This design was run with a modified .lib file in place of the original IHP SG13G2 PDK's. Gate delays, capacitances and power were changed (see the excerpt below), so these are not the results of the original IHP SG13G2. The PDK's .lef, .gds and wire RC files are unchanged.

<file path="config.mk">
export PLATFORM = ihp-sg13g2
export DESIGN_NAME = sram_1w1r_arbiter
export DESIGN_NICKNAME = d
export VERILOG_FILES = /design/src/rtl/sram_1w1r_arbiter.sv
export SDC_FILE = /design/constraint.sdc
export NUM_CORES = 1
export LEC_CHECK = 0
export BUFFER_PORTS_ARGS = -buffer_cell sg13g2_buf_2
export CORE_ASPECT_RATIO = 1.1
export CORE_UTILIZATION = 39
export DETAILED_ROUTE_END_ITERATION = 8
export GPL_TIMING_DRIVEN = 0
export LIB_FILES = /design/modified/sg13g2_stdcell_typ_1p20V_25C.lib
export PLACE_DENSITY_LB_ADDON = 0.08
export SETUP_SLACK_MARGIN = 0.2
export SYNTH_ARGS = -nofsm -noshare
export SYNTH_HDL_FRONTEND = slang
export SYNTH_SLANG_ARGS = --single-unit
export TNS_END_PERCENT = 20
</file>
<file path="constraint.sdc">
create_clock -name clk_i -period 2.15 [get_ports clk_i]
set_input_delay 0.43 -clock clk_i [delete_from_list [all_inputs] [get_ports clk_i]]
set_output_delay 0.43 -clock clk_i [all_outputs]
set_load 0.02 [all_outputs]
</file>
<file path="src/rtl/sram_1w1r_arbiter.sv">
// Two-client round-robin arbiter in front of a 1W1R SRAM macro, with registered, id-tagged read data.
// Define SRAM_ARB_INIT_EN to zero-fill the whole array after every reset before traffic is accepted.
module sram_1w1r_arbiter #(
  parameter int ADDR_WIDTH = 9,
  parameter int DATA_WIDTH = 41,
  parameter int NUM_WMASKS = 5
) (
  input  logic                      clk_i,
  input  logic                      rst_ni,
  input  logic [1:0]                wr_req_i,
  input  logic [2*ADDR_WIDTH-1:0]   wr_addr_i,
  input  logic [2*NUM_WMASKS-1:0]   wr_wmask_i,
  input  logic [1:0]                wr_spare_i,
  input  logic [2*DATA_WIDTH-1:0]   wr_data_i,
  output logic [1:0]                wr_gnt_o,
  input  logic [1:0]                rd_req_i,
  input  logic [2*ADDR_WIDTH-1:0]   rd_addr_i,
  output logic [1:0]                rd_gnt_o,
  output logic                      rd_valid_o,
  output logic                      rd_id_o,
  output logic [DATA_WIDTH-1:0]     rd_data_o,
  output logic                      init_busy_o,
  output logic                      sram_csb0_o,
  output logic [NUM_WMASKS-1:0]     sram_wmask0_o,
  output logic                      sram_spare_wen0_o,
  output logic [ADDR_WIDTH-1:0]     sram_addr0_o,
  output logic [DATA_WIDTH-1:0]     sram_din0_o,
  output logic                      sram_csb1_o,
  output logic [ADDR_WIDTH-1:0]     sram_addr1_o,
  input  logic [DATA_WIDTH-1:0]     sram_dout1_i
);

  typedef enum logic {ST_INIT, ST_RUN} state_t;

  state_t                  state;
  logic [ADDR_WIDTH-1:0]   init_cnt;

`ifdef SRAM_ARB_INIT_EN
  state_t state_next;

  // NOTE: sequential state uses non-blocking assignments so every register samples pre-edge values.
  always_ff @(posedge clk_i or negedge rst_ni) begin
    if (!rst_ni) begin
      state    <= ST_INIT;
      init_cnt <= '0;
    end else begin
      state <= state_next;
      if (state == ST_INIT) init_cnt <= init_cnt + 1'b1;
    end
  end

  always_comb begin
    state_next = state;
    if (state == ST_INIT && (&init_cnt)) state_next = ST_RUN;
  end
`else
  assign state    = ST_RUN;
  assign init_cnt = '0;
`endif

  logic run;
  assign run         = (state == ST_RUN);
  assign init_busy_o = (state == ST_INIT);

  // Winner per port: the lone requester, or the pointer's client when both ask.
  logic                  wr_ptr, rd_ptr;
  logic                  wr_win, rd_win;
  logic                  wr_go, rd_go, rd_blocked;
  logic [ADDR_WIDTH-1:0] wr_addr_sel, rd_addr_sel;

  assign wr_win      = (wr_req_i == 2'b11) ? wr_ptr : wr_req_i[1];
  assign rd_win      = (rd_req_i == 2'b11) ? rd_ptr : rd_req_i[1];
  assign wr_addr_sel = wr_win ? wr_addr_i[2*ADDR_WIDTH-1:ADDR_WIDTH] : wr_addr_i[ADDR_WIDTH-1:0];
  assign rd_addr_sel = rd_win ? rd_addr_i[2*ADDR_WIDTH-1:ADDR_WIDTH] : rd_addr_i[ADDR_WIDTH-1:0];

  // A read to the address being written this cycle would see stale data, so the write wins.
  assign wr_go      = run && (|wr_req_i);
  assign rd_blocked = wr_go && (rd_addr_sel == wr_addr_sel);
  assign rd_go      = run && (|rd_req_i) && !rd_blocked;

  assign wr_gnt_o = wr_go ? (wr_win ? 2'b10 : 2'b01) : 2'b00;
  assign rd_gnt_o = rd_go ? (rd_win ? 2'b10 : 2'b01) : 2'b00;

  // NOTE: every combinational output gets a default first so no path can infer a latch.
  always_comb begin
    sram_csb0_o       = 1'b1;
    sram_wmask0_o     = '0;
    sram_spare_wen0_o = 1'b0;
    sram_addr0_o      = wr_addr_sel;
    sram_din0_o       = wr_win ? wr_data_i[2*DATA_WIDTH-1:DATA_WIDTH] : wr_data_i[DATA_WIDTH-1:0];
    if (state == ST_INIT) begin
      sram_csb0_o       = 1'b0;
      sram_wmask0_o     = {NUM_WMASKS{1'b1}};
      sram_spare_wen0_o = 1'b1;
      sram_addr0_o      = init_cnt;
      sram_din0_o       = '0;
    end else if (wr_go) begin
      sram_csb0_o       = 1'b0;
      sram_wmask0_o     = wr_win ? wr_wmask_i[2*NUM_WMASKS-1:NUM_WMASKS] : wr_wmask_i[NUM_WMASKS-1:0];
      sram_spare_wen0_o = wr_win ? wr_spare_i[1] : wr_spare_i[0];
    end
  end

  assign sram_csb1_o  = !rd_go;
  assign sram_addr1_o = rd_addr_sel;

  // Read pipeline: the macro latches the address at acceptance, its output is registered one edge later.
  logic rd_pend, rd_pend_id;

  always_ff @(posedge clk_i or negedge rst_ni) begin
    if (!rst_ni) begin
      wr_ptr     <= 1'b0;
      rd_ptr     <= 1'b0;
      rd_pend    <= 1'b0;
      rd_pend_id <= 1'b0;
      rd_valid_o <= 1'b0;
      rd_id_o    <= 1'b0;
      rd_data_o  <= '0;
    end else begin
      if (wr_go) wr_ptr <= ~wr_win;
      if (rd_go) rd_ptr <= ~rd_win;
      rd_pend    <= rd_go;
      rd_pend_id <= rd_win;
      rd_valid_o <= rd_pend;
      if (rd_pend) begin
        rd_id_o   <= rd_pend_id;
        rd_data_o <= sram_dout1_i;
      end
    end
  end

endmodule

</file>
<file path="ihp-sg13g2_excerpts/config.mk">
# Some lines of ihp-sg13g2/config.mk
# The design's config.mk overrides what is set with ?=.
export DONT_USE_CELLS += \
sg13g2_lgcp_1 \
sg13g2_sighold \
sg13g2_slgcp_1 \
sg13g2_dfrbp_2
export MIN_ROUTING_LAYER    ?= Metal2
export MAX_ROUTING_LAYER    ?= Metal5
</file>
<file path="ihp-sg13g2_excerpts/tech.lef">
# Some lines of ihp-sg13g2/lef/sg13g2_tech.lef
LAYER Metal1
  TYPE ROUTING ;
  DIRECTION HORIZONTAL ;
  PITCH 0.42 ;
  WIDTH 0.16 ;
END Metal1
LAYER Metal2
  TYPE ROUTING ;
  DIRECTION VERTICAL ;
  PITCH 0.48 ;
  WIDTH 0.20 ;
END Metal2
LAYER Metal3
  TYPE ROUTING ;
  DIRECTION HORIZONTAL ;
  PITCH 0.42 ;
  WIDTH 0.20 ;
END Metal3
LAYER Metal4
  TYPE ROUTING ;
  DIRECTION VERTICAL ;
  PITCH 0.48 ;
  WIDTH 0.20 ;
END Metal4
LAYER Metal5
  TYPE ROUTING ;
  DIRECTION HORIZONTAL ;
  PITCH 0.42 ;
  WIDTH 0.20 ;
END Metal5
# Some lines of ihp-sg13g2/lef/sg13g2_stdcell.lef
SITE CoreSite
  CLASS CORE ;
  SIZE 0.48 BY 3.78 ;
END CoreSite
</file>
<file path="ihp-sg13g2_excerpts/setRC.tcl">
# Some lines of ihp-sg13g2/setRC.tcl
# Resistance in kohm and capacitance in pF, per um of wire. Final timing uses extracted values instead.
set_layer_rc -layer Metal2 -resistance 2.53519E-03 -capacitance 1.69121E-04
set_layer_rc -layer Metal3 -resistance 1.54329E-03 -capacitance 1.82832E-04
set_layer_rc -layer Metal4 -resistance 6.31424E-04 -capacitance 1.66454E-04
set_layer_rc -layer Metal5 -resistance 6.84051E-04 -capacitance 8.57431E-05
set_wire_rc -signal -resistance 2.07259E-03 -capacitance 1.73072E-04
set_wire_rc -clock -resistance 2.48603E-03 -capacitance 1.44812E-04
</file>
<file path="ihp-sg13g2_excerpts/modified/cells.lib">
/* modified .lib: these are not the original PDK's values */
/* Excerpt of the modified library that the flow read. Cells: for some kinds of gate, the type with
   the most instances after synthesis of the first run. Some cells of the worst setup path after
   layout of the first run are included. Delay tables are given for some arcs of that path, cut to
   the rows and columns near its slews and loads. Where several tables fit an arc's edges, the
   slowest sets its delay; tables that set no delay on this path are left out. The other tables are
   samples, cut to their first index points. Other cells, attributes and tables are omitted. */
/* /design/modified/sg13g2_stdcell_typ_1p20V_25C.lib (modified) */
library (sg13g2_stdcell_typ_1p20V_25C) {
  delay_model : table_lookup;
  capacitive_load_unit (1,pf);
  leakage_power_unit : "1pW";
  time_unit : "1ns";
  voltage_unit : "1V";
  nom_voltage : 1.2;
  power_lut_template (POWER_7x7ds1) {
    variable_1 : input_transition_time;
    variable_2 : total_output_net_capacitance;
  }
  lu_table_template (TIMING_DELAY_7x7ds1) {
    variable_1 : input_net_transition;
    variable_2 : total_output_net_capacitance;
  }
  power_lut_template (passive_POWER_7x1ds1) {
    variable_1 : input_transition_time;
  }
  cell (sg13g2_a221oi_1) {
    area : 14.5152;
    cell_leakage_power : 257.305;
    pin (Y) {
      direction : "output";
      function : "!((A1*A2)+(B1*B2)+C1)";
      timing () {
        related_pin : "B1";
        timing_sense : negative_unate;
        timing_type : combinational;
        when : "(A1 * !A2 * B2 * !C1)";
        cell_fall (TIMING_DELAY_7x7ds1) {
          index_1 ("0.0186, 0.0966, 0.174");
          index_2 ("0.001, 0.0234, 0.039");
          values ( \
            "0.0388439, 0.119462, 0.17423", \
            "0.0656499, 0.155437, 0.210582", \
            "0.0827134, 0.187187, 0.245186" \
          );
        }
      }
    }
    pin (A1) {
      direction : "input";
      capacitance : 0.00272923;
      rise_capacitance : 0.00270595;
      fall_capacitance : 0.0027525;
    }
    pin (A2) {
      direction : "input";
      capacitance : 0.00276227;
      rise_capacitance : 0.0028067;
      fall_capacitance : 0.00271785;
    }
    pin (B1) {
      direction : "input";
      capacitance : 0.00269057;
      rise_capacitance : 0.00268291;
      fall_capacitance : 0.00269822;
    }
    pin (B2) {
      direction : "input";
      capacitance : 0.00277894;
      rise_capacitance : 0.00283843;
      fall_capacitance : 0.00271946;
    }
    pin (C1) {
      direction : "input";
      capacitance : 0.00262743;
      rise_capacitance : 0.0026987;
      fall_capacitance : 0.00255616;
    }
  }
  cell (sg13g2_and2_1) {
    area : 9.072;
    cell_leakage_power : 133.482;
    pin (X) {
      direction : "output";
      function : "(A*B)";
      timing () {
        related_pin : "A";
        timing_sense : positive_unate;
        timing_type : combinational;
        cell_rise (TIMING_DELAY_7x7ds1) {
          index_1 ("0.0186, 0.0966");
          index_2 ("0.001, 0.0234, 0.039");
          values ( \
            "0.0576788, 0.117521, 0.155543", \
            "0.0856839, 0.146373, 0.184329" \
          );
        }
      }
    }
    pin (A) {
      direction : "input";
      capacitance : 0.0030765;
      rise_capacitance : 0.00307869;
      fall_capacitance : 0.0030743;
    }
    pin (B) {
      direction : "input";
      capacitance : 0.00306871;
      rise_capacitance : 0.00313329;
      fall_capacitance : 0.00300412;
    }
  }
  cell (sg13g2_buf_1) {
    area : 7.2576;
    cell_leakage_power : 191.952;
    pin (X) {
      direction : "output";
      function : "A";
    }
    pin (A) {
      direction : "input";
      capacitance : 0.0024671;
      rise_capacitance : 0.00249908;
      fall_capacitance : 0.00243511;
    }
  }
  cell (sg13g2_buf_4) {
    area : 14.5152;
    pin (X) {
      direction : "output";
      function : "A";
      timing () {
        related_pin : "A";
        timing_sense : positive_unate;
        timing_type : combinational;
        cell_rise (TIMING_DELAY_7x7ds1) {
          index_1 ("0.0186, 0.0966");
          index_2 ("0.001, 0.0936");
          values ( \
            "0.0715713, 0.147937", \
            "0.113688, 0.191248" \
          );
        }
      }
    }
    pin (A) {
      direction : "input";
      capacitance : 0.00403534;
      rise_capacitance : 0.00420653;
      fall_capacitance : 0.00386417;
    }
  }
  cell (sg13g2_dfrbpq_1) {
    area : 48.9888;
    cell_leakage_power : 801.51;
    pin (Q) {
      direction : "output";
      function : "IQ";
      timing () {
        related_pin : "CLK";
        timing_sense : non_unate;
        timing_type : rising_edge;
        cell_rise (TIMING_DELAY_7x7ds1) {
          index_1 ("0.0186, 0.0966");
          index_2 ("0.001, 0.0234, 0.039");
          values ( \
            "0.157875, 0.223772, 0.267521", \
            "0.195822, 0.262299, 0.306165" \
          );
        }
      }
    }
    pin (CLK) {
      direction : "input";
      capacitance : 0.00324053;
      rise_capacitance : 0.00347414;
      fall_capacitance : 0.00296797;
      internal_power () {
        rise_power (passive_POWER_7x1ds1) {
          index_1 ("0.0186, 0.0966, 0.174");
          values ( \
            "0.00629668, 0.00607648, 0.00609153" \
          );
        }
      }
    }
    pin (D) {
      direction : "input";
      capacitance : 0.00166096;
      rise_capacitance : 0.00164915;
      fall_capacitance : 0.00167277;
    }
    pin (RESET_B) {
      direction : "input";
      capacitance : 0.00595139;
      rise_capacitance : 0.00596301;
      fall_capacitance : 0.0059417;
    }
    ff (IQ,IQN) {
      clear : "RESET_B'";
      clocked_on : "CLK";
      next_state : "D";
    }
  }
  cell (sg13g2_inv_1) {
    area : 5.4432;
    cell_leakage_power : 116.556;
    pin (Y) {
      direction : "output";
      function : "!(A)";
    }
    pin (A) {
      direction : "input";
      capacitance : 0.00369901;
      rise_capacitance : 0.00376577;
      fall_capacitance : 0.00363227;
    }
  }
  cell (sg13g2_inv_8) {
    area : 18.144;
    pin (Y) {
      direction : "output";
      function : "!(A)";
      timing () {
        related_pin : "A";
        timing_sense : negative_unate;
        timing_type : combinational;
        cell_fall (TIMING_DELAY_7x7ds1) {
          index_1 ("0.0186, 0.0966");
          index_2 ("0.001, 0.1872");
          values ( \
            "0.016734, 0.0759301", \
            "0.032639, 0.12378" \
          );
        }
      }
    }
    pin (A) {
      direction : "input";
      capacitance : 0.0289614;
      rise_capacitance : 0.0294792;
      fall_capacitance : 0.0284436;
    }
  }
  cell (sg13g2_mux2_1) {
    area : 18.144;
    cell_leakage_power : 445.874;
    pin (X) {
      direction : "output";
      function : "(!S*A0)+(S*A1)";
      timing () {
        related_pin : "S";
        timing_sense : negative_unate;
        timing_type : combinational;
        when : "(A0 * !A1)";
        cell_fall (TIMING_DELAY_7x7ds1) {
          index_1 ("0.0186, 0.0966");
          index_2 ("0.001, 0.0234, 0.039");
          values ( \
            "0.149696, 0.221059, 0.260076", \
            "0.185751, 0.257037, 0.296186" \
          );
        }
      }
      internal_power () {
        related_pin : "S";
        rise_power (POWER_7x7ds1) {
          index_1 ("0.0186, 0.0966");
          index_2 ("0.001, 0.0234");
          values ( \
            "0.00490146, 0.00510698", \
            "0.00485213, 0.00504723" \
          );
        }
      }
    }
    pin (A0) {
      direction : "input";
      capacitance : 0.00361472;
      rise_capacitance : 0.00366991;
      fall_capacitance : 0.0035595;
    }
    pin (A1) {
      direction : "input";
      capacitance : 0.00374999;
      rise_capacitance : 0.00380497;
      fall_capacitance : 0.00369502;
    }
    pin (S) {
      direction : "input";
      capacitance : 0.0065654;
      rise_capacitance : 0.00662557;
      fall_capacitance : 0.00650524;
    }
  }
  cell (sg13g2_nand3_1) {
    area : 9.072;
    cell_leakage_power : 108.981;
    pin (Y) {
      direction : "output";
      function : "!(A*B*C)";
    }
    pin (A) {
      direction : "input";
      capacitance : 0.00308135;
      rise_capacitance : 0.00311984;
      fall_capacitance : 0.00304287;
    }
    pin (B) {
      direction : "input";
      capacitance : 0.00322015;
      rise_capacitance : 0.00333295;
      fall_capacitance : 0.00310735;
    }
    pin (C) {
      direction : "input";
      capacitance : 0.00318771;
      rise_capacitance : 0.00331727;
      fall_capacitance : 0.00305816;
    }
  }
  cell (sg13g2_nand4_1) {
    area : 10.8864;
    pin (Y) {
      direction : "output";
      function : "!(A*B*C*D)";
      timing () {
        related_pin : "B";
        timing_sense : negative_unate;
        timing_type : combinational;
        cell_fall (TIMING_DELAY_7x7ds1) {
          index_1 ("0.0186, 0.0966, 0.174");
          index_2 ("0.001, 0.0234");
          values ( \
            "0.0726477, 0.254182", \
            "0.0990466, 0.28685", \
            "0.117847, 0.317827" \
          );
        }
      }
    }
    pin (A) {
      direction : "input";
      capacitance : 0.003072;
      rise_capacitance : 0.00310564;
      fall_capacitance : 0.00303835;
    }
    pin (B) {
      direction : "input";
      capacitance : 0.00322106;
      rise_capacitance : 0.00332447;
      fall_capacitance : 0.00311765;
    }
    pin (C) {
      direction : "input";
      capacitance : 0.0032411;
      rise_capacitance : 0.00335811;
      fall_capacitance : 0.0031241;
    }
    pin (D) {
      direction : "input";
      capacitance : 0.00320929;
      rise_capacitance : 0.00333976;
      fall_capacitance : 0.00307884;
    }
  }
  cell (sg13g2_nor2_1) {
    area : 7.2576;
    cell_leakage_power : 111.117;
    pin (Y) {
      direction : "output";
      function : "!(A+B)";
    }
    pin (A) {
      direction : "input";
      capacitance : 0.00282783;
      rise_capacitance : 0.00280133;
      fall_capacitance : 0.00285434;
    }
    pin (B) {
      direction : "input";
      capacitance : 0.00271473;
      rise_capacitance : 0.00278328;
      fall_capacitance : 0.00264617;
    }
  }
  cell (sg13g2_nor3_2) {
    area : 16.3296;
    pin (Y) {
      direction : "output";
      function : "!(A+B+C)";
      timing () {
        related_pin : "C";
        timing_sense : negative_unate;
        timing_type : combinational;
        cell_rise (TIMING_DELAY_7x7ds1) {
          index_1 ("0.0186, 0.0966, 0.174");
          index_2 ("0.001, 0.0468");
          values ( \
            "0.0379643, 0.207891", \
            "0.0570125, 0.231928", \
            "0.0687087, 0.257027" \
          );
        }
      }
    }
    pin (A) {
      direction : "input";
      capacitance : 0.00535651;
      rise_capacitance : 0.00529534;
      fall_capacitance : 0.00541769;
    }
    pin (B) {
      direction : "input";
      capacitance : 0.00534917;
      rise_capacitance : 0.00534764;
      fall_capacitance : 0.0053507;
    }
    pin (C) {
      direction : "input";
      capacitance : 0.00518182;
      rise_capacitance : 0.00534113;
      fall_capacitance : 0.0050225;
    }
  }
  cell (sg13g2_o21ai_1) {
    area : 9.072;
    cell_leakage_power : 221.62;
    pin (Y) {
      direction : "output";
      function : "!((A1+A2)*B1)";
      timing () {
        related_pin : "A1";
        timing_sense : negative_unate;
        timing_type : combinational;
        cell_rise (TIMING_DELAY_7x7ds1) {
          index_1 ("0.0186, 0.0966");
          index_2 ("0.001, 0.0234");
          values ( \
            "0.0581521, 0.194555", \
            "0.082953, 0.222748" \
          );
        }
      }
    }
    pin (A1) {
      direction : "input";
      capacitance : 0.00300068;
      rise_capacitance : 0.00308312;
      fall_capacitance : 0.00291824;
    }
    pin (A2) {
      direction : "input";
      capacitance : 0.00297313;
      rise_capacitance : 0.00313951;
      fall_capacitance : 0.00280676;
    }
    pin (B1) {
      direction : "input";
      capacitance : 0.00285657;
      rise_capacitance : 0.00293666;
      fall_capacitance : 0.00277648;
    }
  }
  cell (sg13g2_or2_1) {
    area : 9.072;
    cell_leakage_power : 168.896;
    pin (X) {
      direction : "output";
      function : "(A+B)";
      timing () {
        related_pin : "A";
        timing_sense : positive_unate;
        timing_type : combinational;
        cell_rise (TIMING_DELAY_7x7ds1) {
          index_1 ("0.0186, 0.0966");
          index_2 ("0.001, 0.0234, 0.039");
          values ( \
            "0.0484754, 0.105213, 0.142566", \
            "0.0804361, 0.137624, 0.175022" \
          );
        }
      }
    }
    pin (A) {
      direction : "input";
      capacitance : 0.00298719;
      rise_capacitance : 0.00297575;
      fall_capacitance : 0.00299861;
    }
    pin (B) {
      direction : "input";
      capacitance : 0.00277952;
      rise_capacitance : 0.00284224;
      fall_capacitance : 0.00271678;
    }
  }
  cell (sg13g2_tielo) {
    area : 7.2576;
    cell_leakage_power : 83.3011;
    pin (L_LO) {
      direction : "output";
      function : "0";
    }
  }
  cell (sg13g2_xnor2_1) {
    area : 14.5152;
    cell_leakage_power : 247.354;
    pin (Y) {
      direction : "output";
      function : "!(A^B)";
      timing () {
        related_pin : "A";
        timing_sense : non_unate;
        timing_type : combinational;
        cell_rise (TIMING_DELAY_7x7ds1) {
          index_1 ("0.0186, 0.0966");
          index_2 ("0.001, 0.0234");
          values ( \
            "0.0587478, 0.201328", \
            "0.0884928, 0.23607" \
          );
        }
      }
      internal_power () {
        related_pin : "B";
        rise_power (POWER_7x7ds1) {
          index_1 ("0.0186, 0.0966, 0.174");
          index_2 ("0.001, 0.0234, 0.039");
          values ( \
            "0.0046137, 0.00459453, 0.00448986", \
            "0.00441813, 0.00450957, 0.00448735", \
            "0.00442137, 0.00451765, 0.00448576" \
          );
        }
      }
    }
    pin (A) {
      direction : "input";
      capacitance : 0.0069148;
      rise_capacitance : 0.00695563;
      fall_capacitance : 0.00687398;
    }
    pin (B) {
      direction : "input";
      capacitance : 0.00625862;
      rise_capacitance : 0.00628482;
      fall_capacitance : 0.00623242;
    }
  }
}
</file>
(results with the modified .lib)
# ---- Use of the excerpt's cells after synthesis of the first run
# cell count total_area_um2
set synth_cell_usage {}
lappend synth_cell_usage {mux2_1 100 1814.4}
lappend synth_cell_usage {dfrbpq_1 47 2302.5}
lappend synth_cell_usage {buf_1 12 87.1}
lappend synth_cell_usage {inv_1 10 54.4}
lappend synth_cell_usage {xnor2_1 8 116.1}
lappend synth_cell_usage {o21ai_1 8 72.6}
lappend synth_cell_usage {nand3_1 6 54.4}
lappend synth_cell_usage {and2_1 4 36.3}
lappend synth_cell_usage {nor2_1 4 29.0}
lappend synth_cell_usage {nand4_1 2 21.8}
lappend synth_cell_usage {or2_1 2 18.1}
lappend synth_cell_usage {a221oi_1 1 14.5}
lappend synth_cell_usage {buf_4 1 14.5}
lappend synth_cell_usage {tielo 1 7.3}
lappend synth_cell_usage {{types not in the excerpt (9)} 9 119.8}
lappend synth_cell_usage {total 215 4762.8}

# ---- Slew, load and delay along the final worst setup path of the first run
# Loads are pin plus wire capacitance. Wire resistance can move a delay away from a plain table lookup.
dict set report layout_launch {
  path_kind {input to register}
  port_arrival_ns 0.4300
}
# cell pins edge_in_out input_wire_delay_ns input_transition_ns fanout load_cap_pF arc_delay_ns
set layout_path_arcs {}
lappend layout_path_arcs {buf_16 {A to X} {rise to rise} 0.0006 0.0012 2 0.0343 0.0546}
lappend layout_path_arcs {inv_8 {A to Y} {rise to fall} 0.0002 0.0216 2 0.0116 0.0207}
lappend layout_path_arcs {o21ai_1 {A1 to Y} {fall to rise} 0.0002 0.0120 1 0.0062 0.0878}
lappend layout_path_arcs {buf_4 {A to X} {rise to rise} 0.0001 0.0848 2 0.0238 0.1263}
lappend layout_path_arcs {buf_16 {A to X} {rise to rise} 0.0002 0.0421 7 0.0618 0.0796}
lappend layout_path_arcs {mux2_1 {S to X} {rise to fall} 0.0018 0.0297 2 0.0118 0.1893}
lappend layout_path_arcs {xnor2_1 {A to Y} {fall to rise} 0.0001 0.0640 1 0.0057 0.1064}
lappend layout_path_arcs {nand4_1 {B to Y} {rise to fall} 0.0000 0.0851 2 0.0135 0.1994}
lappend layout_path_arcs {buf_1 {A to X} {fall to fall} 0.0002 0.1844 1 0.0045 0.1174}
lappend layout_path_arcs {buf_1 {A to X} {fall to fall} 0.0000 0.0299 1 0.0079 0.0752}
lappend layout_path_arcs {buf_1 {A to X} {fall to fall} 0.0001 0.0340 1 0.0036 0.0663}
lappend layout_path_arcs {buf_2 {A to X} {fall to fall} 0.0000 0.0221 1 0.0071 0.0715}
lappend layout_path_arcs {buf_1 {A to X} {fall to fall} 0.0001 0.0243 1 0.0037 0.0623}
lappend layout_path_arcs {buf_2 {A to X} {fall to fall} 0.0000 0.0219 1 0.0082 0.0729}
lappend layout_path_arcs {buf_2 {A to X} {fall to fall} 0.0002 0.0258 1 0.0084 0.0751}
lappend layout_path_arcs {buf_1 {A to X} {fall to fall} 0.0002 0.0262 1 0.0065 0.0702}
lappend layout_path_arcs {buf_1 {A to X} {fall to fall} 0.0001 0.0298 1 0.0093 0.0787}
lappend layout_path_arcs {buf_1 {A to X} {fall to fall} 0.0002 0.0382 1 0.0050 0.0716}
lappend layout_path_arcs {buf_1 {A to X} {fall to fall} 0.0000 0.0260 1 0.0036 0.0630}
lappend layout_path_arcs {buf_1 {A to X} {fall to fall} 0.0000 0.0219 1 0.0027 0.0588}
lappend layout_path_arcs {buf_1 {A to X} {fall to fall} 0.0000 0.0190 1 0.0064 0.0669}
lappend layout_path_arcs {nor3_2 {C to Y} {fall to rise} 0.0000 0.0294 1 0.0049 0.0550}
lappend layout_path_arcs {a221oi_1 {B1 to Y} {rise to fall} 0.0000 0.0615 1 0.0024 0.0591}
dict set report layout_capture {
  t_arrival_ns 2.3628
  t_required_ns 2.2610
  slack_ns -0.1018
}

(results with the modified .lib)
==> results.sh, run 1 <==
export IMPL_violations="setup timing"
export IMPL_rsz0062_at_grt="true"
export IMPL_synth_xor_area_share_pct=2.74
export IMPL_first_iter_violations=94
export IMPL_clk_latency_ps=230
export IMPL_track_usage_pct=11.1
export IMPL_drive_above_1_share_pct=57.7
export IMPL_critPathKind="primary input to register"
export IMPL_ys_seq_area_share_pct=48.3
export IMPL_ys_ff_latch=47
export IMPL_wl_metal3_um=9320
export IMPL_finalCritPeriodShare_pct=105
export IMPL_synth_compound_area_share_pct=1.83
export IMPL_hpwl_um=15200
export IMPL_slew_viol_final=0
export IMPL_grt_max_degree=9
export IMPL_path_max_fanout=7
export IMPL_final_nets=755
export IMPL_diodes=0
export IMPL_gp_congestion=0.740
export IMPL_grt_pass1_vias=3164
export IMPL_initial_utilization_pct=40.1
export IMPL_finalHoldViolations=0
export IMPL_clockBufferDepth=2
export IMPL_synthMuxAreaShare_pct=38.5
export IMPL_wirelength_um=18100
export IMPL_io_pins=292
export IMPL_setup_slack_ps=-102
export IMPL_port_buffers=290
export IMPL_finalInstanceArea_mm2=0.00840
export IMPL_cp_common_cell="buf_1"
export IMPL_grt_pass1_wl_um=24800
export IMPL_finalCriticalPeriod_ps=2250
export IMPL_fill_cells=549
export IMPL_first_pass_iters=4
export IMPL_syn2layout_area_growth_pct=76.3
export IMPL_worst_hold_slack_ps=212
export IMPL_gr_total_overflow=0
export IMPL_clock_fmax_ghz=0.444
export IMPL_fp_dieW_um=140
export IMPL_core_area_mm2=0.0119
export IMPL_synth_warnings=1
export IMPL_ys_types=23
export IMPL_synth_comb_area_leader="multiplexers"
export IMPL_tightest_slew_ps=280
export IMPL_p_total_mw=1.59
export IMPL_setup_violations=4
export IMPL_post_drt_wl_per_cell_um=31.3
export IMPL_die_h_um=151
export IMPL_critPathCaptureType="register"
export IMPL_critPathTopFamily="buffers and inverters"
export IMPL_cts_htree_levels=3
export IMPL_root_buffer="buf_4"
export IMPL_power_density_mw_per_mm2=189
export IMPL_taps=0
export IMPL_place_inst=524
export IMPL_postRouteAntennaNets=0
export IMPL_critical_path_slowest_cell="nand4_1"
export IMPL_critPathMaxStageDelay_ps=200
export IMPL_cts_tree="done"
export IMPL_synthCells=215
export IMPL_worst_setup_path_start_kind="primary input"
export IMPL_num_rows=30
export IMPL_maxCapViolCount=0
export IMPL_netlist_area_mm2=0.00476
export IMPL_crit_path_cell_trace="buf_16 -> inv_8 -> o21ai_1 -> buf_4 -> buf_16 -> mux2_1 -> xnor2_1 -> nand4_1 -> buf_1 -> buf_1 -> buf_1 -> buf_2 -> buf_1 -> buf_2 -> buf_2 -> buf_1 -> buf_1 -> buf_1 -> buf_1 -> buf_1 -> buf_1 -> nor3_2 -> a221oi_1"
export IMPL_path_buf_inv=17
export IMPL_die_area_mm2=0.0212
export IMPL_leakage_nw=463
export IMPL_antenna_found_initial=0
export IMPL_setup_tns_ps=-318
export IMPL_peakVddDrop_uv=2500
export IMPL_synth_simple_area_share_pct=4.42
export IMPL_slew_headroom_pct=88.9
export IMPL_syn_nets=392
export IMPL_drv_fanout=0
export IMPL_clk_pin_slew_ps=50
export IMPL_status="finished, violations left"
export IMPL_cts_buffers=9
export IMPL_drt_metal2_wl_um=8360
export IMPL_final_cell_mix="buf_2 (297), mux2_1 (100), buf_1 (50)"
export IMPL_viasPerCell=5.00
export IMPL_clock_sinks=47
export IMPL_hold_path_class="register to register"
export IMPL_wl_metal4_um=409
export IMPL_final_common_cell="buf_2"
export IMPL_placed_area_mm2=0.00753
export IMPL_fin_skew_ps=2.30
export IMPL_arrival_ps=2360
export IMPL_final_cells=577
export IMPL_drc=0
export IMPL_cp_data_required_time_ps=2260
export IMPL_synth_area_per_cell_um2=22.2
export IMPL_vias=2884
-- routing by layer --
layer | global-route usage (%) | share of wire [%] | up-vias
Metal5 | 0 | 0 | -
Metal3 | 20.0 | 52 | 43
Metal4 | 0 | 2.3 | 0
Metal1 | - | - | 1525
Metal2 | 25.0 | 46 | 1316
-- Yosys cell counts --
master,number,share of area (%)
mux2_1,100,38
dfrbpq_1,47,48
buf_1,12,1.8
inv_1,10,1.1
o21ai_1,8,1.5
xnor2_1,8,2.4
nand3_1,6,1.1
and2_1,4,0.76
nor2_1,4,0.61
nand4_1,2,0.46
or2_1,2,0.38
a221oi_1,1,0.30
buf_4,1,0.30
buf_8,1,0.50
inv_4,1,0.23
mux2_2,1,0.42
nand2_1,1,0.15
nand2_2,1,0.23
nand2b_1,1,0.19
nor3_1,1,0.19
or4_1,1,0.30
tielo,1,0.15
xor2_1,1,0.30
-- timing repair --
action	in CTS	in global routing
setup buffers	34	9
cloned	0	0
pin swaps	10	12
resized for setup	15	40
endpoints found under the setup margin	43	42
hold buffers	0	0
-- worst paths after layout --
kind | start | end | slack (ps) | cells past startpoint
max | rd_req_i[0] | rd_ptr | -100 | 23
min | rd_pend | rd_valid_o | 210 | 0
max reg2reg | rd_ptr | rd_ptr | -40 | 21
min reg2reg | rd_pend | rd_valid_o | 210 | 0
max in group asynchronous | rst_ni | rd_data_o[28] | 1080 | 4
min in group asynchronous | rst_ni | rd_data_o[40] | 640 | 3
-- stage by stage --
stage                     setup slack [ps]  util, %
after global routing                  -176     70.7
final                                 -102     70.7
after detailed placement              -251     63.5
after global placement               -5.94     62.3
after floorplan                        202        -
after CTS                             60.1     68.0
-- cells by family (layout without fill, tap and decap cells) --
| kind of cell | after synthesis | count (layout) |
|---|---|---|
| compound gates | 9 | 9 |
| flops | 47 | 47 |
| simple gates | 23 | 23 |
| buf+inv | 25 | 387 |
| other cells | 1 | 1 |
| xor+xnor | 9 | 9 |
| mux | 101 | 101 |
-- registers in the layout (all words and copies together) (netlist names) --
signal	flops
wr_ptr	1
rd_data_o	41
rd_valid_o	1
rd_pend	1
rd_id_o	1
rd_pend_id	1
rd_ptr	1
-- layout make-up --
type	instances	area [um2]	share of cell area (%)
repair buffers	352	3430	40.8
flip-flops and latches	47	2310	27.5
multi-input cells	142	2270	27.1
plain buffers	14	167	1.99
clock buffers	9	131	1.56
inverters	11	78.0	0.929
tie cells	1	7.26	0.0864
clock inverters	1	5.44	0.0648
-- power by group --
part / total [mW] / switching (mW) / internal (mW)
Sequential: 0.733 / 0.0263 / 0.707
Clock: 0.285 / 0.196 / 0.0889
Combinational: 0.569 / 0.343 / 0.225
Total: 1.59 / 0.565 / 1.02
Note: power is estimated with default switching activity, not from simulation.
==> inputs of run 2 (changes only) <==
- CELL_PAD_IN_SITES_DETAIL_PLACEMENT: default -> 0
- CELL_PAD_IN_SITES_GLOBAL_PLACEMENT: default -> 1
- CORE_UTILIZATION: 39 -> 28
(results with the modified .lib)
==> results.sh, run 2 (same netlist as run 1, synthesis figures left out) <==
export IMPL_setup_slack_ps=-214
export IMPL_path_max_fanout=2
export IMPL_finalCritPeriodShare_pct=110
export IMPL_cts_tree="done"
export IMPL_rsz0062_at_grt="true"
export IMPL_core_area_mm2=0.0164
export IMPL_cts_htree_levels=3
export IMPL_place_ws_ps=-324
export IMPL_cp_data_required_time_ps=2270
export IMPL_fp_dieW_um=159
export IMPL_grt_pass1_wl_um=26300
export IMPL_final_common_cell="buf_2"
export IMPL_final_cell_mix="buf_2 (289), mux2_1 (100), buf_1 (91)"
export IMPL_setup_violations=5
export IMPL_cp_common_cell="buf_1"
export IMPL_grt_pass1_vias=3393
export IMPL_wirelength_um=18800
export IMPL_post_drt_wl_per_cell_um=31.0
export IMPL_final_nets=784
export IMPL_gp_congestion=0.631
export IMPL_regToRegSetupSlack_ps=-200
export IMPL_gr_total_overflow=0
export IMPL_taps=0
export IMPL_drive_above_1_share_pct=52.8
export IMPL_reg2reg_depth=30
export IMPL_track_usage_pct=8.95
export IMPL_fin_skew_ps=5.76
export IMPL_slew_headroom_pct=88.6
export IMPL_vias=3049
export IMPL_num_rows=35
export IMPL_grt_max_degree=9
export IMPL_clk_latency_ps=240
export IMPL_fin_util_pct=51.7
export IMPL_finalHoldViolations=0
export IMPL_status="finished, violations left"
export IMPL_first_iter_violations=112
export IMPL_cts_buffers=9
export IMPL_die_area_mm2=0.0274
export IMPL_finalCriticalPeriod_ps=2360
export IMPL_p_total_mw=1.59
export IMPL_min_path_cells=0
export IMPL_critPathMaxStageDelay_ps=80
export IMPL_largest_reg_flops=41
export IMPL_clock_sinks=47
export IMPL_drc=0
export IMPL_critPathKind="primary input to register"
export IMPL_initial_utilization_pct=29.1
export IMPL_viasPerCell=5.03
export IMPL_slew_viol_final=0
export IMPL_regMostFlops="rd_data_o"
export IMPL_maxCapViolCount=0
export IMPL_critical_path_slowest_cell="buf_1"
export IMPL_port_buffers=290
export IMPL_first_pass_iters=4
export IMPL_clock_fmax_ghz=0.423
export IMPL_worstHoldStart="rd_pend"
export IMPL_violations="setup timing"
export IMPL_leakage_nw=836
export IMPL_io_pins=292
export IMPL_die_h_um=172
export IMPL_clockBufferDepth=2
export IMPL_power_density_mw_per_mm2=188
export IMPL_tightest_slew_ps=286
export IMPL_diodes=0
export IMPL_syn2layout_area_growth_pct=77.8
export IMPL_peakVddDrop_uv=4600
export IMPL_root_buffer="buf_4"
export IMPL_critPathCaptureType="register"
export IMPL_worstReg2RegStart="wr_ptr"
export IMPL_hpwl_um=15500
export IMPL_antenna_found_initial=0
export IMPL_hold_path_end="rd_valid_o"
export IMPL_postRouteAntennaNets=0
export IMPL_clk_pin_slew_ps=50
export IMPL_hold_path_class="register to register"
export IMPL_arrival_ps=2490
export IMPL_regToRegEndpoint="wr_ptr"
export IMPL_drv_fanout=0
export IMPL_worst_setup_path_start_kind="primary input"
[run 2: timing repair]
action | 4_1_cts | 5_1_grt
setup buffers | 71 | 2
pin swaps | 9 | 4
hold endpoints to repair | 0 | 0
endpoints found under the setup margin | 38 | 36
hold buffers | 0 | 0
resized for setup | 20 | 17
[run 2: per-stage QoR]
| stage | instances | TNS, ps | cell area, um2 | hold slack (ps) |
|---|---|---|---|---|
| finish | 606 | -619 | 8470 | 206 |
| global route | 606 | -1130 | 8470 | 212 |
| CTS | 604 | 0 | 8370 | 204 |
| detailed placement | 523 | -3130 | 7520 | 200 |
| global placement | 505 | -137 | 7390 | 198 |
| floorplan | 215 | 0 | 4760 | 195 |
[run 2: per-layer routing]
layer / global-route usage, % / up-vias / wire length, um / part of all wire (%)
Metal5: 0 / - / 0 / 0
Metal4: 0.444 / 0 / 446 / 2.4
Metal2: 21.4 / 1411 / 9450 / 50
Metal3: 14.8 / 54 / 8860 / 47
Metal1: - / 1584 / - / -
[run 2: final cells by class]
cell class	count	area (um2)
Buffer	14	136
Clock buffer	9	131
Clock inverter	1	5.44
Fill cell	978	7920
Inverter	11	70.8
Multi-Input combinational cell	142	2280
Sequential cell	47	2300
Tie cell	1	7.26
Timing Repair Buffer	381	3540
[run 2: worst max-delay path by stage]
stage / startpoint / slack [ps] / endpoint / cells after the start
floorplan: rd_req_i[0] / 200 / rd_gnt_o[1] / 8
global placement: wr_req_i[0] / -60 / rd_gnt_o[1] / 11
detailed placement: wr_req_i[0] / -320 / rd_gnt_o[1] / 12
CTS: rd_req_i[0] / 10 / rd_gnt_o[0] / 11
global route: wr_ptr / -350 / wr_ptr / 30
finish: wr_req_i[0] / -210 / wr_ptr / 31
[run 2: report_power, final]
group	switching [mW]	total [mW]	internal, mW
Clock	0.203	0.292	0.0890
Sequential	0.0262	0.732	0.706
Combinational	0.346	0.567	0.221
Total	0.575	1.59	1.02
[run 2: critical path, delay by kind of cell]
family | cells | cell delay (ps)
AOI/OAI and AO/OA | 1 | 40
buffers and inverters | 29 | 1960
and+or+nand+nor | 1 | 50
==> inputs of run 3 (changes only) <==
- ABC_AREA: default -> 1
- CORE_MARGIN: default -> 20
- PLACE_DENSITY: default -> 0.91
- PLACE_DENSITY_LB_ADDON: 0.08 -> default
(results with the modified .lib)
==> results.sh, run 3 <==
export IMPL_status="completed"
export IMPL_die_area_mm2=0.0312
export IMPL_cts_tree="done"
export IMPL_ys_flop_type="dfrbpq_1"
export IMPL_core_area_mm2=0.0181
export IMPL_cts_buffers=9
export IMPL_place_inst=616
export IMPL_ys_types=19
export IMPL_grt_pass1_vias=3537
export IMPL_finalHoldViolations=0
export IMPL_synthCells=301
export IMPL_final_cells=647
export IMPL_critPathMaxStageDelay_ps=100
export IMPL_clockBufferDepth=2
export IMPL_final_common_cell="buf_2"
export IMPL_critPathTopFamily="buffers and inverters"
export IMPL_root_buffer="buf_8"
export IMPL_synth_most_common_cell="mux2_1"
export IMPL_diodes=0
export IMPL_die_h_um=183
export IMPL_synthMuxAreaShare_pct=28.8
export IMPL_setup_violations=0
export IMPL_crit_cells=17
export IMPL_regMostFlops="rd_data_o"
export IMPL_synth_compound_area_share_pct=2.92
export IMPL_synth_simple_area_share_pct=17.6
export IMPL_syn2layout_area_growth_pct=67.0
export IMPL_setup_tns_ps=0
export IMPL_fin_skew_ps=1.50
export IMPL_clk_latency_ps=180
export IMPL_synth_top_cell_by_area="dfrbpq_1"
export IMPL_synth_comb_area_leader="multiplexers"
export IMPL_use_metal2_pct=18.8
export IMPL_grt_busiest_layer="Metal2"
export IMPL_clock_fmax_ghz=0.502
export IMPL_netlist_area_mm2=0.00522
export IMPL_largest_reg_flops=41
export IMPL_cts_htree_levels=3
export IMPL_post_drt_wl_per_cell_um=31.0
export IMPL_rsz0062_at_grt="true"
export IMPL_critical_path_slowest_cell="a21oi_2"
export IMPL_synth_xor_area_share_pct=0
export IMPL_clk_pin_slew_ps=30
export IMPL_critPathCaptureType="output port"
export IMPL_peakVddDrop_uv=2950
export IMPL_grt_max_degree=9
export IMPL_path_buf_inv=14
export IMPL_first_pass_iters=4
export IMPL_synth_top_area_share_pct=44.1
export IMPL_fp_dieW_um=170
export IMPL_gr_total_overflow=0
export IMPL_power_density_mw_per_mm2=201
export IMPL_initial_utilization_pct=28.8
export IMPL_synthTopCellsByArea="dfrbpq_1 (44%), mux2_1 (29%), nor2_1 (6.8%)"
export IMPL_finalInstanceArea_mm2=0.00872
export IMPL_critPathKind="primary input to output port"
export IMPL_cp_data_required_time_ps=1720
export IMPL_slew_viol_final=0
export IMPL_port_buffers=290
export IMPL_slew_headroom_pct=88.1
export IMPL_gp_congestion=0.692
export IMPL_viasPerCell=4.98
export IMPL_path_max_fanout=8
export IMPL_ys_ff_latch=47
export IMPL_track_usage_pct=8.43
export IMPL_synth_warnings=1
export IMPL_drv_fanout=0
export IMPL_syn_nets=478
export IMPL_cp_common_cell="buf_1"
export IMPL_tightest_slew_ps=299
export IMPL_drc=0
export IMPL_antenna_found_initial=0
export IMPL_postRouteAntennaNets=0
export IMPL_placed_area_mm2=0.00803
export IMPL_min_path_cells=0
export IMPL_grt_pass1_wl_um=28400
export IMPL_taps=0
export IMPL_synth_common_cells="mux2_1 (83), nor2_1 (49), dfrbpq_1 (47)"
export IMPL_hold_path_class="register to register"
export IMPL_final_cell_mix="buf_2 (292), mux2_1 (83), dfrbpq_1 (47)"
export IMPL_reg2reg_depth=17
export IMPL_drive_above_1_share_pct=53.3
export IMPL_fin_util_pct=48.1
export IMPL_crit_path_cell_trace="buf_16 -> inv_4 -> nor2_2 -> buf_8 -> nor2b_2 -> buf_8 -> buf_16 -> buf_16 -> buf_16 -> a21oi_2 -> buf_1 -> buf_1 -> buf_1 -> buf_1 -> buf_1 -> inv_2 -> buf_8"
export IMPL_final_nets=825
export IMPL_finalCritPeriodShare_pct=92.6
export IMPL_hold_buffers=0
export IMPL_worst_setup_path_start_kind="primary input"
export IMPL_clock_sinks=47
export IMPL_synth_area_per_cell_um2=17.3
export IMPL_finalCriticalPeriod_ps=1990
export IMPL_vias=3220
export IMPL_first_iter_violations=187
export IMPL_io_pins=292
export IMPL_hpwl_um=17500
export IMPL_maxCapViolCount=0
export IMPL_ys_seq_area_share_pct=44.1
export IMPL_grt_use_metal4_pct=0
export IMPL_leakage_nw=992
export IMPL_num_rows=37
export IMPL_grtUsagemetal3_pct=15.3
export IMPL_wirelength_um=20000
export IMPL_arrival_ps=1560
run 3: cell types whose count changed after synthesis, sizes merged, moves of 5 or more:
cell / before / now
nor2: 4 / 57
inv: 11 / 32
nor2b: 0 / 20
mux2: 101 / 83
nor3: 1 / 18
nand2: 2 / 15
xnor2: 8 / 0
nand3: 6 / 0
a21oi: 0 / 5
run 3: where the power goes:
part / switching [mW] / internal [mW]
sequential: 0.0265 / 0.709
combinational: 0.378 / 0.224
clock: 0.235 / 0.177
total: 0.640 / 1.11
run 3: cell type report:
type	instances	area (um2)
fillers	1051	9400
tie cells	1	7.26
plain buffers	14	180
clock inverters	1	5.44
multi-input cells	207	2610
repair buffers	336	3220
clock buffers	9	212
flip-flops and latches	47	2300
inverters	32	185
run 3: logic make-up (layout without fill, tap and decap cells):
family                 count (synthesis)  in the layout
buffers and inverters                 46            392
multiplexers                          83             83
flip-flops                            47             47
AND/OR/NAND/NOR                      110            110
other                                  1              1
AO/OA/AOI/OAI                         14             14
run 3: per-stage QoR:
step | total power, mW | worst slack, ps | hold slack (ps)
2_1_floorplan | 1.04 | 492 | 195
3_3_place_gp | 1.28 | 226 | 206
3_5_place_dp | 1.30 | -373 | 211
4_1_cts | 1.76 | 187 | 224
5_1_grt | 1.85 | 89.1 | 231
6_report | 1.75 | 160 | 215
run 3: final timing paths:
path	startpoint	slack, ps	end
worst max-delay path	rd_req_i[0]	160	sram_addr1_o[2]
worst min-delay path	rd_pend	220	rd_valid_o
min in group asynchronous	rst_ni	580	rd_pend_id
max in group asynchronous	rst_ni	1120	rd_data_o[9]
worst max register to register	rd_ptr	780	rd_ptr
worst min register to register	rd_pend	220	rd_valid_o
run 3: per-layer routing:
metal | up-vias | wire length [um]
Metal5 | - | 0
Metal1 | 1721 | -
Metal2 | 1450 | 9450
Metal4 | 0 | 308
Metal3 | 49 | 10300
run 3: repair_timing:
item | 4_1_cts | 5_1_grt
setup buffers | 19 | 2
gates resized for setup | 41 | 6
pin swaps | 6 | 5
endpoints found under the setup margin | 54 | 29
